===== src/rtl/uart_tx_buffer.sv =====
// uart_tx_buffer: byte FIFO in front of a UART transmitter.
// The core pushes bytes; the block pops one at a time and hands each to the
// transmitter with a single-cycle tx_start. After each start it holds off for
// a full frame, then waits for tx_busy low, so starts stay spaced even when
// the transmitter never raises tx_busy.
module uart_tx_buffer #(
    parameter int CLK_PER_HALF_BIT = 5208,
    parameter int DEPTH_LOG2       = 4
) (
    input  logic                  clock,
    input  logic                  reset,
    input  logic                  wr_en,
    input  logic [7:0]            wr_data,
    output logic                  full,
    output logic                  empty,
    output logic [DEPTH_LOG2:0]   count,
    output logic                  overflow,
    input  logic                  tx_busy,
    output logic                  tx_start,
    output logic [7:0]            sdata
);

    localparam int DEPTH      = 1 << DEPTH_LOG2;
    // A 10-bit frame spans 20 half-bit periods.
    localparam int FRAME_CLKS = 20 * CLK_PER_HALF_BIT;
    localparam int CNT_W      = (FRAME_CLKS > 1) ? $clog2(FRAME_CLKS) : 1;
    localparam logic [CNT_W-1:0] CNT_LAST = CNT_W'(FRAME_CLKS - 1);

    localparam logic [1:0] ST_IDLE  = 2'd0;
    localparam logic [1:0] ST_START = 2'd1;
    localparam logic [1:0] ST_HOLD  = 2'd2;
    localparam logic [1:0] ST_DRAIN = 2'd3;

    // Pointers carry one extra bit so full and empty are distinguishable
    // when the index bits match.
    logic [DEPTH_LOG2:0] wr_ptr_q, wr_ptr_d;
    logic [DEPTH_LOG2:0] rd_ptr_q, rd_ptr_d;
    logic [7:0]          mem_q [DEPTH];

    logic                overflow_q, overflow_d;
    logic [1:0]          state_q, state_d;
    logic [CNT_W-1:0]    cnt_q, cnt_d;
    logic                tx_start_q, tx_start_d;
    logic [7:0]          sdata_q, sdata_d;

    logic                wr_accept;
    logic                pop;
    logic [7:0]          head_byte;

    assign empty     = (wr_ptr_q == rd_ptr_q);
    assign full      = (wr_ptr_q[DEPTH_LOG2] != rd_ptr_q[DEPTH_LOG2]) &&
                       (wr_ptr_q[DEPTH_LOG2-1:0] == rd_ptr_q[DEPTH_LOG2-1:0]);
    assign count     = wr_ptr_q - rd_ptr_q;
    assign overflow  = overflow_q;
    assign tx_start  = tx_start_q;
    assign sdata     = sdata_q;

    // Full is taken from the registered pointers, so a pop in the same cycle
    // does not make room for a write arriving while full.
    assign wr_accept = wr_en && !full;
    // START is only entered with data queued, so the pop never underflows.
    assign pop       = (state_q == ST_START);
    assign head_byte = mem_q[rd_ptr_q[DEPTH_LOG2-1:0]];

    // Pointer advance and sticky drop flag.
    always_comb begin
        wr_ptr_d   = wr_ptr_q;
        rd_ptr_d   = rd_ptr_q;
        overflow_d = overflow_q;
        if (wr_accept) begin
            wr_ptr_d = wr_ptr_q + 1'b1;
        end
        if (wr_en && full) begin
            overflow_d = 1'b1;
        end
        if (pop) begin
            rd_ptr_d = rd_ptr_q + 1'b1;
        end
    end

    // Next-state logic for the start / frame-hold / drain sequencer.
    always_comb begin
        state_d    = state_q;
        cnt_d      = cnt_q;
        tx_start_d = 1'b0;
        sdata_d    = sdata_q;
        case (state_q)
            ST_IDLE: begin
                if (!empty && !tx_busy) begin
                    state_d = ST_START;
                end
            end
            ST_START: begin
                sdata_d    = head_byte;
                tx_start_d = 1'b1;
                cnt_d      = '0;
                state_d    = ST_HOLD;
            end
            ST_HOLD: begin
                // tx_busy is deliberately ignored here: the hold alone
                // guarantees frame spacing.
                if (cnt_q == CNT_LAST) begin
                    cnt_d   = '0;
                    state_d = ST_DRAIN;
                end else begin
                    cnt_d = cnt_q + 1'b1;
                end
            end
            ST_DRAIN: begin
                if (!tx_busy) begin
                    state_d = ST_IDLE;
                end
            end
            default: begin
                state_d = ST_IDLE;
            end
        endcase
    end

    // Control and output registers, cleared asynchronously.
    always_ff @(posedge clock or posedge reset) begin
        if (reset) begin
            wr_ptr_q   <= '0;
            rd_ptr_q   <= '0;
            overflow_q <= 1'b0;
            state_q    <= ST_IDLE;
            cnt_q      <= '0;
            tx_start_q <= 1'b0;
            sdata_q    <= 8'h00;
        end else begin
            wr_ptr_q   <= wr_ptr_d;
            rd_ptr_q   <= rd_ptr_d;
            overflow_q <= overflow_d;
            state_q    <= state_d;
            cnt_q      <= cnt_d;
            tx_start_q <= tx_start_d;
            sdata_q    <= sdata_d;
        end
    end

    // Storage array; contents need no reset since the pointers gate reads.
    always_ff @(posedge clock) begin
        if (wr_accept) begin
            mem_q[wr_ptr_q[DEPTH_LOG2-1:0]] <= wr_data;
        end
    end

endmodule

===== config.mk =====
export PLATFORM = asap7
export DESIGN_NAME = uart_tx_buffer
export DESIGN_NICKNAME = d
export VERILOG_FILES = /design/src/rtl/uart_tx_buffer.sv
export SDC_FILE = /design/constraint.sdc
export NUM_CORES = 1
export LEC_CHECK = 0
export ABC_CLOCK_PERIOD_IN_PS = 300
export BUFFER_PORTS_ARGS = -buffer_cell BUFx3_ASAP7_75t_R
export CAP_MARGIN = 10
export CORE_AREA = 1 1 18.2 18.4
export CORNER = BC
export CTS_BUF_LIST = BUFx8_ASAP7_75t_R
export CTS_CLUSTER_DIAMETER = 5
export CTS_CLUSTER_SIZE = 16
export DETAILED_ROUTE_END_ITERATION = 8
export DIE_AREA = 0 0 19.2 19.4
export PLACE_DENSITY = 0.59
export SETUP_SLACK_MARGIN = 40.0
export SLEW_MARGIN = 20
export SYNTH_ARGS = -nofsm -noshare
export SYNTH_HDL_FRONTEND = slang
export SYNTH_SLANG_ARGS = --single-unit

===== constraint.sdc =====
# times in ps, capacitances in fF
create_clock -name clock -period 300 [get_ports clock]
set_input_delay 45 -clock clock [delete_from_list [all_inputs] [get_ports clock]]
set_output_delay 45 -clock clock [all_outputs]
set_load 5 [all_outputs]

### Yosys cells after proc, flatten, opt, wreduce, memory -nomap -nowiden

Memories as Yosys holds them, arrays and structs flattened. A register that Yosys moved wholly into a read port is not among the register bits.
Index checks and enable logic that the tools add are counted.

* add/subtract/negate cells: 4
* eq/ne operators: 10
* multiplexer cells: 9
* reductions and logical operators: 10

Operators with widths (number)
* $pmux W17 S2: 1
* $add A17 B1 Y17 const B: 1
* $eq A17 B17 Y1 const B: 1
* $mux W17: 1
* $add A5 B1 Y5 const B: 2
* $pmux W2 S4: 1
* $mux W2: 3
* $ne A2 B2 Y1 const B: 3
* $eq A5 B5 Y1: 1
* $sub A5 B5 Y5: 1
* $eq A2 B2 Y1 const B: 2
* $eq A4 B4 Y1: 1
* $logic_and A1 B1 Y1: 4
* $logic_not A1 Y1: 3
* $mux W1: 3
* $reduce_and A3 Y1: 1
* $eq A2 B1 Y1 const B: 1
* $logic_not A2 Y1: 1
* $reduce_bool A2 Y1: 1
* $ne A1 B1 Y1: 1

* bits in registers: 31
* RAM bits: 128
* bits of input ports: 12
* output and inout port bits: 17
* memories kept: 1

Memory list
* mem_q: depth 16, width 8, rd ports 1, clocked after memory_dff 1, wr ports 1, line 38 `logic [7:0] mem_q [DEPTH];`

### Logic depth before layout (Yosys ltp)

Gate-level depths: netlist (run 1).

* depth in word-level cells: 6
* gate-level depth with buffers: 9
* mapped depth without buffers: 6

### Worst setup path before layout (run 1)

Ideal clock, no wire load.

* path type: register to output
* start: reg rd_ptr_q[0]
* end: out count[4]
* arrival: 227.2 ps
* required time: 255.0 ps
* slack: 27.8 ps
* cell stages (with the launch flop): 9
* path through: DFFASRHQNx1 -> INVx1 -> BUFx2 -> BUFx2 -> AND2x2 -> FAx1 -> MAJx2 -> MAJx2 -> XOR2x2

* longest elaborated chain between the ends: 1

RTL lines
* start, declared: line 37 `logic [DEPTH_LOG2:0] rd_ptr_q, rd_ptr_d;`
* start signal, assigned: line 132 `rd_ptr_q <= rd_ptr_d;`
* $sub A5 B5 Y5: line 53 `assign count = wr_ptr_q - rd_ptr_q;`
* end, declared: line 16 `output logic [DEPTH_LOG2:0] count,`

Every way passes these cells.

### Final worst setup path (run 1)

Same ends and word-level chain as after synthesis.

==> impl_metrics.toml, run 1 <==
[route]
drt-pass1-iter-count = 4
via_count = 7499
ant_nets = 0
remaining_drc_errors = 0
detail_route.wl_per_cell_um = 2.27
post_drt_via_cell_ratio = 7.27
drt-initial-drc-count = 237
totalWireLength_mm = 2.35

[pwr]
pwr_dens_nw_per_um2 = 38500
vdd_ir_drop_max_mv = 8.91
total_leakage_power_nw = 70.8
power.total_mw = 4.90

[logic_synthesis]
netlist.area_leader.share_pct = 31.9
synthDistinctLibCells = 38
ys_dominant_reg_cell = "DFFHQNx1_ASAP7_75t_R"
complex_gate_fraction_of_the_synthesized_area_pct = 22.5
fraction_of_the_mapped_netlist_area_in_adder_cells_pct = 0.573
ys_async_sr_fraction_pct = 23.4
synth-xor-area-share_pct = 3.49
synthDominantAreaCellType = "DFFHQNx1_ASAP7_75t_R"
netlist_instances = 843
post_synth_and_or_nand_nor_area_fraction_pct = 22.1
seq_total_area_yosys_pct = 44.6
netlist_top_cells_area = "DFFHQNx1_ASAP7_75t_R 32%, AO21x1_ASAP7_75t_R 14%, DFFASRHQNx1_ASAP7_75t_R 13%, NOR2x1_ASAP7_75t_R 10%, AND2x2_ASAP7_75t_R 5.8%"
synthesis.area_per_instance_um2 = 0.139
synth.yosys.warnings = 1
synth_most_common_cell = "AO21x1_ASAP7_75t_R"
netlist_area_um2 = 117
dominant_combinational_cell_family_by_area_after_synthesis = "compound AO/OA/AOI/OAI gates"
netlist_top_cells_count = "190 x AO21x1_ASAP7_75t_R, 136 x NOR2x1_ASAP7_75t_R, 128 x DFFHQNx1_ASAP7_75t_R, 77 x AND2x2_ASAP7_75t_R, 39 x DFFASRHQNx1_ASAP7_75t_R"
number_of_storage_elements_in_the_synthesis_netlist = 167

[placement]
gpl.final_weighted_congestion = 0.539
dp_hpwl_mm = 1.46
post-place-ws_ps = 48.8
port_bufs = 28
numPlacedInstances = 989

[outcome]
outcome = "completed"

[grt]
globalRouteOverflowTotal = 0
grt_max_degree = 66
vias_in_the_first_global_route = 6658
grt.total_usage_pct = 7.71
global_route_wire_length_before_repair_mm = 3.62

[die]
fp.dieW_um = 19.2
die_height_um = 19.4
core_region_area_um2 = 297
row_count = 64
start_util_pct = 39.4
ioPinCount = 29
die_area_um2 = 372

[cells_and_area]
final-instance-count-excl-fill = 1032
layout_overhead_on_the_synthesized_area_pct = 8.73
insertedDiodeCount = 0
final_nets = 905
fraction_of_layout_cells_with_a_size_suffix_above_1_pct = 26.0

[critical_path]
timing.critical_path.required_ps = 255
critPathBufInv = 2
slowest_stage = "DFFASRHQNx1_ASAP7_75t_R"
critical_path.max_stage_delay_ps = 47
critical_path.max_fanout = 2
worstSetupPathType = "reg2out"
nature_of_the_critical_path_endpoint = "output port"
critical_path.startpoint_type = "flop"
crit_chain = "INVx2 > AND2x4 > FAx1 > MAJx2 > MAJx2 > XOR2x2 > BUFx6f"
critPathTopFamily = "adder cells"
timing.critical_path.arrival_ps = 221
timing.critical_path.mode_cell = "MAJx2_ASAP7_75t_R"

[clock_network]
tritoncts_num_sinks = 167
clk-insertion-delay-late_ps = 51
clock_tree_from_tritoncts = "built"
cts_hold_repair.buffers = 0
path_clk_slew_ps = 16
cts_max_path_buffers = 2
cts-buffers-inserted = 17
htree_levels = 4
cts_root_buffer = "BUFx8_ASAP7_75t_R"

[sta]
grt_setup_unrepaired = "true"
finalCritPeriodShare_pct = 88.7
timing.fmax_ghz = 3.76
holdWs_ps = 11.3
worst_slew_pin_slew_ps = 149
timing.final.crit_period_ps = 266
timing.max_slew.rel_slack_pct = 53.3
timing.setup.tns_ps = 0
slew_viol_final = 0
hold_violations = 0
skew_ps = 4.63
setup_violations = 0
timing.final.ws_setup_ps = 33.9

[min_path]
hp-class = "in2reg"

[run]
cap_viol_max_count = 0
-- layout make-up --
cell class	count	area (µm²)
multi-input cells	570	57.1
clock inverters	13	2.01
fillers	1451	170
well taps	128	3.73
flip-flops and latches	167	52.1
repair buffers	57	5.37
tie cells	39	1.71
clock buffers	19	3.32
inverters	39	1.85
-- logic make-up after synthesis --
| family | Yosys count |
|---|---|
| flip-flops | 167 |
| AO/OA/AOI/OAI | 264 |
| XOR/XNOR | 25 |
| adder cells (fa/ha/maj) | 4 |
| AND/OR/NAND/NOR | 277 |
| buffers and inverters | 105 |
| other | 1 |
-- worst reg2reg max path: cells and delay by family, from the launching register on --
kind            cells  stage delay, ps
compound gates      1              14
xor+xnor            1              19
flops               1              46
buf+inv             4              65
simple gates        3             106
-- registers in the layout, indices dropped and copies added (netlist names) --
signal,cells
rd_ptr_q,5
wr_ptr_q,5
overflow,1
state_q,2
tx_start,1
sdata,8
cnt_q,17
mem_q,128
-- layout by cell type, fill, tap and decap left out, types with 4 or more instances in the layout --
| cell type | instances |
|---|---|
| OAI21x1_ASAP7_75t_R | 12 |
| INVx1_ASAP7_75t_R | 33 |
| INVx6_ASAP7_75t_R | 4 |
| AO21x2_ASAP7_75t_R | 12 |
| AO21x1_ASAP7_75t_R | 190 |
| BUFx8_ASAP7_75t_R | 19 |
| AND3x1_ASAP7_75t_R | 13 |
| BUFx3_ASAP7_75t_R | 50 |
| AND4x1_ASAP7_75t_R | 5 |
| DFFASRHQNx1_ASAP7_75t_R | 39 |
| XOR2x2_ASAP7_75t_R | 5 |
| AND5x2_ASAP7_75t_R | 6 |
| XNOR2x2_ASAP7_75t_R | 15 |
| OR3x1_ASAP7_75t_R | 9 |
| AND3x2_ASAP7_75t_R | 6 |
| NOR2x1_ASAP7_75t_R | 136 |
| AO221x1_ASAP7_75t_R | 32 |
| INVx2_ASAP7_75t_R | 5 |
| AND2x2_ASAP7_75t_R | 76 |
| TIEHIx1_ASAP7_75t_R | 39 |
| NAND2x1_ASAP7_75t_R | 6 |
| DFFHQNx1_ASAP7_75t_R | 128 |
| OR5x1_ASAP7_75t_R | 5 |
| BUFx6f_ASAP7_75t_R | 6 |
| OR4x1_ASAP7_75t_R | 9 |
| OA22x2_ASAP7_75t_R | 8 |
-- per-layer routing --
metal / vias up / global-route usage (%) / routed length, µm
M5: 0 / 1.60 / 35
M7: - / 0 / 0
M4: 32 / 1.67 / 133
M3: 280 / 14.6 / 1120
M6: 0 / 0 / 0
M1: 2922 / - / -
M2: 4265 / 19.9 / 1060
-- power breakdown --
group	leakage (nW)	total (mW)	internal (mW)	switching, mW
Clock	4.00	0.686	0.321	0.365
Sequential	23.8	1.85	1.55	0.300
Combinational	42.9	2.37	1.28	1.09
-- per-stage QoR --
stage               utilization, %  instance area (µm²)
floorplan                        -                  119
global placement              40.5                  120
detailed placement            40.5                  120
CTS                           42.7                  127
global route                  42.9                  127
finish                        42.9                  127
-- worst paths after layout --
| path | end | startpoint | slack (ps) | cells past startpoint |
|---|---|---|---|---|
| worst min register to register | wr_ptr_q[4] | wr_ptr_q[4] | 42 | 1 |
| min in group asynchronous | cnt_q[16] | reset | 19 | 3 |
| worst max register to register | mem_q[2][1] | rd_ptr_q[0] | 41 | 9 |
| worst min-delay path | state_q[0] | tx_busy | 11 | 3 |
| max in group asynchronous | sdata[2] | reset | 251 | 3 |
| worst max-delay path | count[4] | rd_ptr_q[0] | 34 | 7 |
-- timing repair --
item,CTS,global route
pin swaps,3,2
endpoints found under the hold margin,0,0
endpoints found under the setup margin,4,50
gates resized for setup,12,12
setup buffers,9,2
Power figures use the tool's default switching activity.
==> run 2, diff against run 1 <==
Settings changed: PLACE_DENSITY 0.59 to not set, PLACE_DENSITY_LB_ADDON set to 0.25.
==> impl_metrics.toml, run 2 (same netlist as run 1, synthesis figures left out) <==
[route]
wl_m4_um = 130
totalWireLength_mm = 2.22
detail_route.wl_per_cell_um = 2.14
drt-initial-drc-count = 230
detailed_routing_wirelength_on_m2_mm = 1.01
remaining_drc_errors = 0
via_count = 7427
ant_nets = 0
post_drt_via_cell_ratio = 7.19
wl_m3_mm = 1.04
drt-pass1-iter-count = 4

[sta]
skew_ps = 3.82
finalCritPeriodShare_pct = 91.6
timing.max_slew.rel_slack_pct = 55.9
worst_slew_pin_slew_ps = 141
hold_violations = 0
timing.final.crit_period_ps = 275
grt_setup_unrepaired = "true"
setup_violations = 0
timing.setup.tns_ps = 0
holdWs_ps = 9.92
timing.fmax_ghz = 3.64
slew_viol_final = 0

[critical_path]
timing.critical_path.required_ps = 255
critical_path.max_fanout = 2
critPathBufInv = 3
slowest_stage = "DFFASRHQNx1_ASAP7_75t_R"
critical_path.max_stage_delay_ps = 44
crit_chain = "BUFx3 > INVx2 > AND2x4 > FAx1 > MAJx2 > MAJx2 > XOR2x2 > BUFx6f"
nature_of_the_critical_path_endpoint = "output port"
critical_path.startpoint_type = "flop"
reg2reg_from = "rd_ptr_q[1]"
timing.critical_path.mode_cell = "MAJx2_ASAP7_75t_R"
critical_path.startpoint = "rd_ptr_q[0]"
timing.critical_path.arrival_ps = 230
worstSetupPathType = "reg2out"
critPathTopFamily = "adder cells"

[placement]
dp_hpwl_mm = 1.41
gpl.final_weighted_congestion = 0.536
placement.cell_area_um2 = 121
port_bufs = 28

[cells_and_area]
layout_overhead_on_the_synthesized_area_pct = 9.30
layout.cells.most_common = "AO21x1_ASAP7_75t_R"
largest_register_ffs = 128
final_nets = 906
num-fill-cells = 1499
final_cell_area_um2 = 128
insertedDiodeCount = 0
most-common-layout-cells = "190 x AO21x1_ASAP7_75t_R, 136 x NOR2x1_ASAP7_75t_R, 128 x DFFHQNx1_ASAP7_75t_R, 76 x AND2x2_ASAP7_75t_R, 48 x BUFx3_ASAP7_75t_R"
multi_input_area_um2 = 57.1
fraction_of_layout_cells_with_a_size_suffix_above_1_pct = 26.2
ff_latch_area_um2 = 52.1

[min_path]
holdCritStartpoint = "tx_busy"
hp-class = "in2reg"

[grt]
vias_in_the_first_global_route = 6682
grtUsagem2_pct = 18.4
m4_usage_pct = 1.85
grt.total_usage_pct = 7.34
grt_busiest_layer = "M2"
global_route_wire_length_before_repair_mm = 3.48
grt_max_degree = 66
globalRouteOverflowTotal = 0
groute.layer.m3.usage_pct = 14.1

[clock_network]
cts_hold_repair.buffers = 0
clk-insertion-delay-late_ps = 50
clock_tree_from_tritoncts = "built"
path_clk_slew_ps = 15
tritoncts_num_sinks = 167
cts_max_path_buffers = 2
cts_root_buffer = "BUFx8_ASAP7_75t_R"
cts-buffers-inserted = 17
htree_levels = 4

[die]
ioPinCount = 29
row_count = 64
start_util_pct = 39.4
die_height_um = 19.4
core_region_area_um2 = 297
fp.dieW_um = 19.2
die_area_um2 = 372

[pwr]
total_leakage_power_nw = 71.3
power.total_mw = 4.89
vdd_ir_drop_max_mv = 9.87
pwr_dens_nw_per_um2 = 38200

[run]
cap_viol_max_count = 0

[outcome]
outcome = "completed"
==> run 2: path summary, 6_finish.rpt <==
kind	slack (ps)	end	cells after the start
worst max-delay path	25	count[4]	8
worst min-delay path	10	state_q[0]	3
worst max register to register	41	mem_q[1][5]	9
worst min register to register	41	wr_ptr_q[4]	1
max in group asynchronous	252	sdata[0]	3
min in group asynchronous	19	cnt_q[16]	3
==> run 2: tightest hold or removal path, delay by kind of cell <==
kind	cells	cell delay [ps]
and+or+nand+nor	2	16
buffers and inverters	1	11
==> run 2: repair_timing <==
| action | in CTS | in global routing |
|---|---|---|
| endpoints found under the setup margin | 4 | 51 |
| setup buffers | 7 | 4 |
| gates resized for setup | 11 | 12 |
| pin swaps | 4 | 4 |
==> run 2: layout make-up <==
class | count | share of cell area, %
Multi-Input combinational cell | 570 | 44.7
Sequential cell | 167 | 40.8
Timing Repair Buffer | 58 | 4.40
Tap cell | 128 | 2.92
Clock buffer | 18 | 2.46
Clock inverter | 14 | 2.03
Inverter | 39 | 1.43
Tie cell | 39 | 1.33
==> run 2: stage by stage <==
step	setup WS, ps	util, %	cells
after floorplan	40.7	-	881
final	25.2	43.1	1033
after detailed placement	49.9	40.6	990
after global placement	49.7	40.6	990
after global routing	17.8	43.1	1033
after CTS	22.1	42.9	1029
==> run 2: where the power goes <==
part	switching [mW]	internal, mW	leakage (nW)
Clock	0.373	0.314	4.09
Sequential	0.294	1.55	23.8
Combinational	1.07	1.28	43.3
==> run 2: metal layers <==
metal / share of wire, % / vias up
M7: 0 / -
M6: 0 / 0
M5: 1.5 / 0
M4: 5.9 / 35
M3: 47 / 283
M2: 45 / 4185
M1: - / 2924
==> run 3, diff against run 2 <==
Settings changed: BUFFER_PORTS_ARGS -buffer_cell BUFx3_ASAP7_75t_R to -buffer_cell BUFx2_ASAP7_75t_R, CORE_AREA 1 1 18.2 18.4 to 1 1 20.3 16.6, DIE_AREA 0 0 19.2 19.4 to 0 0 21.3 17.6.
==> impl_metrics.toml, run 3 (same netlist as run 1, synthesis figures left out) <==
[cells_and_area]
fraction_of_layout_cells_with_a_size_suffix_above_1_pct = 24.6
insertedDiodeCount = 0
num-fill-cells = 1492
most-common-layout-cells = "190 x AO21x1_ASAP7_75t_R, 136 x NOR2x1_ASAP7_75t_R, 128 x DFFHQNx1_ASAP7_75t_R, 76 x AND2x2_ASAP7_75t_R"
finish.utilization_pct = 42.1
layout_overhead_on_the_synthesized_area_pct = 6.61
final_nets = 901
multi_input_area_um2 = 57.0
layout.cells.most_common = "AO21x1_ASAP7_75t_R"
largest_register_ffs = 128
ff_latch_area_um2 = 52.1

[critical_path]
rrSetupSlack_ps = 32
worstSetupPathType = "reg2out"
timing.critical_path.required_ps = 255
reg_to_reg_critical_path_endpoint = "mem_q[3][2]"
critical_path.startpoint_type = "flop"
nature_of_the_critical_path_endpoint = "output port"
reg2regPathDepth = 9
timing.critical_path.arrival_ps = 226
reg2reg_from = "rd_ptr_q[0]"
critical_path.max_fanout = 11

[placement]
port_bufs = 28
gpl.final_weighted_congestion = 0.552
dp_hpwl_mm = 1.50

[min_path]
min_to = "state_q[0]"
hp-class = "in2reg"
timing.hold.worst_path_depth = 3
holdCritStartpoint = "tx_busy"

[die]
start_util_pct = 39.5
ioPinCount = 29
row_count = 57
die_area_um2 = 375
core_region_area_um2 = 296
die_height_um = 17.6
fp.dieW_um = 21.3

[clock_network]
clock_tree_from_tritoncts = "built"
cts-buffers-inserted = 17
htree_levels = 4
clk-insertion-delay-late_ps = 51
tritoncts_num_sinks = 167
cts_hold_repair.buffers = 0
path_clk_slew_ps = 13
cts_root_buffer = "BUFx8_ASAP7_75t_R"
cts_max_path_buffers = 2

[route]
wl_m3_mm = 1.04
post_drt_via_cell_ratio = 7.58
wl_m4_um = 188
drt-pass1-iter-count = 4
remaining_drc_errors = 0
via_count = 7685
ant_nets = 0
totalWireLength_mm = 2.38
detailed_routing_wirelength_on_m2_mm = 1.12
drt-initial-drc-count = 134
detail_route.wl_per_cell_um = 2.35

[outcome]
outcome = "completed"

[grt]
global_route_wire_length_before_repair_mm = 3.64
globalRouteOverflowTotal = 0
grt.total_usage_pct = 7.80
grt_max_degree = 67
vias_in_the_first_global_route = 6615

[sta]
finalCritPeriodShare_pct = 90.3
timing.fmax_ghz = 3.69
timing.setup.tns_ps = 0
skew_ps = 4.86
setup_violations = 0
timing.final.crit_period_ps = 271
hold_violations = 0
timing.max_slew.rel_slack_pct = 50.3
slew_viol_final = 0
worst_slew_pin_slew_ps = 159
grt_setup_unrepaired = "true"

[run]
cap_viol_max_count = 0

[pwr]
total_leakage_power_nw = 69.3
pwr_dens_nw_per_um2 = 38400
vdd_ir_drop_max_mv = 12.2
==> run 3: report_power, final <==
group	total, mW	leakage, nW	internal, mW	switching [mW]
combinational	2.33	42.1	1.25	1.08
sequential	1.85	23.8	1.55	0.299
clock	0.611	3.38	0.301	0.309
total	4.79	69.3	3.10	1.69
==> run 3: what timing repair did <==
item	CTS	global route
hold endpoints to repair	0	0
pin swaps	3	4
gates cloned	0	0
setup buffers	4	6
resized for setup	13	6
setup endpoints to repair	4	4
==> run 3: layer usage <==
| metal | up-vias | share of wire (%) | GRT usage (%) |
|---|---|---|---|
| M1 | 2912 | - | - |
| M2 | 4372 | 47 | 20.8 |
| M3 | 369 | 44 | 13.8 |
| M4 | 32 | 7.9 | 2.32 |
| M5 | 0 | 1.2 | 1.36 |
| M6 | 0 | 0 | 0 |
| M7 | - | 0 | 0 |
==> run 3: critical path: stages, from the launching register on <==
cell                     delay, ps
DFFASRHQNx1_ASAP7_75t_R         49
BUFx4f_ASAP7_75t_R              24
INVx2_ASAP7_75t_R               17
MAJx2_ASAP7_75t_R               26
MAJx2_ASAP7_75t_R               20
XOR2x2_ASAP7_75t_R              24
BUFx6f_ASAP7_75t_R              14
==> run 3: final cells by class <==
type                    instances  area share [%]
clock buffers                  19            2.67
well taps                     114            2.67
inverters                      39            1.46
clock inverters                13           0.655
tie cells                      39            1.37
multi-input cells             570            45.7
repair buffers                 53            3.70
flip-flops and latches        167            41.8
==> run 3: stage by stage <==
stage	hold slack (ps)	power (mW)	std cells	setup WS, ps	cell area, µm²
floorplan	39.3	3.89	881	40.7	119
global placement	41.6	4.12	972	49.3	119
detailed placement	41.8	4.12	972	44.8	119
CTS	12.0	4.78	1008	23.8	124
global route	11.9	4.95	1014	19.8	125
finish	14.1	4.79	1014	29.1	125
==> run 3: worst max path at each step <==
| stage | from | cells past startpoint | end | slack (ps) |
|---|---|---|---|---|
| 2_1_floorplan | rd_ptr_q[0] | 8 | count[4] | 41 |
| 3_3_place_gp | cnt_q[0] | 5 | cnt_q[16] | 49 |
| 3_5_place_dp | rd_ptr_q[1] | 6 | count[4] | 45 |
| 4_1_cts | rd_ptr_q[0] | 7 | count[4] | 24 |
| 5_1_grt | wr_ptr_q[2] | 6 | count[4] | 20 |
| 6_report | wr_ptr_q[2] | 6 | count[4] | 29 |
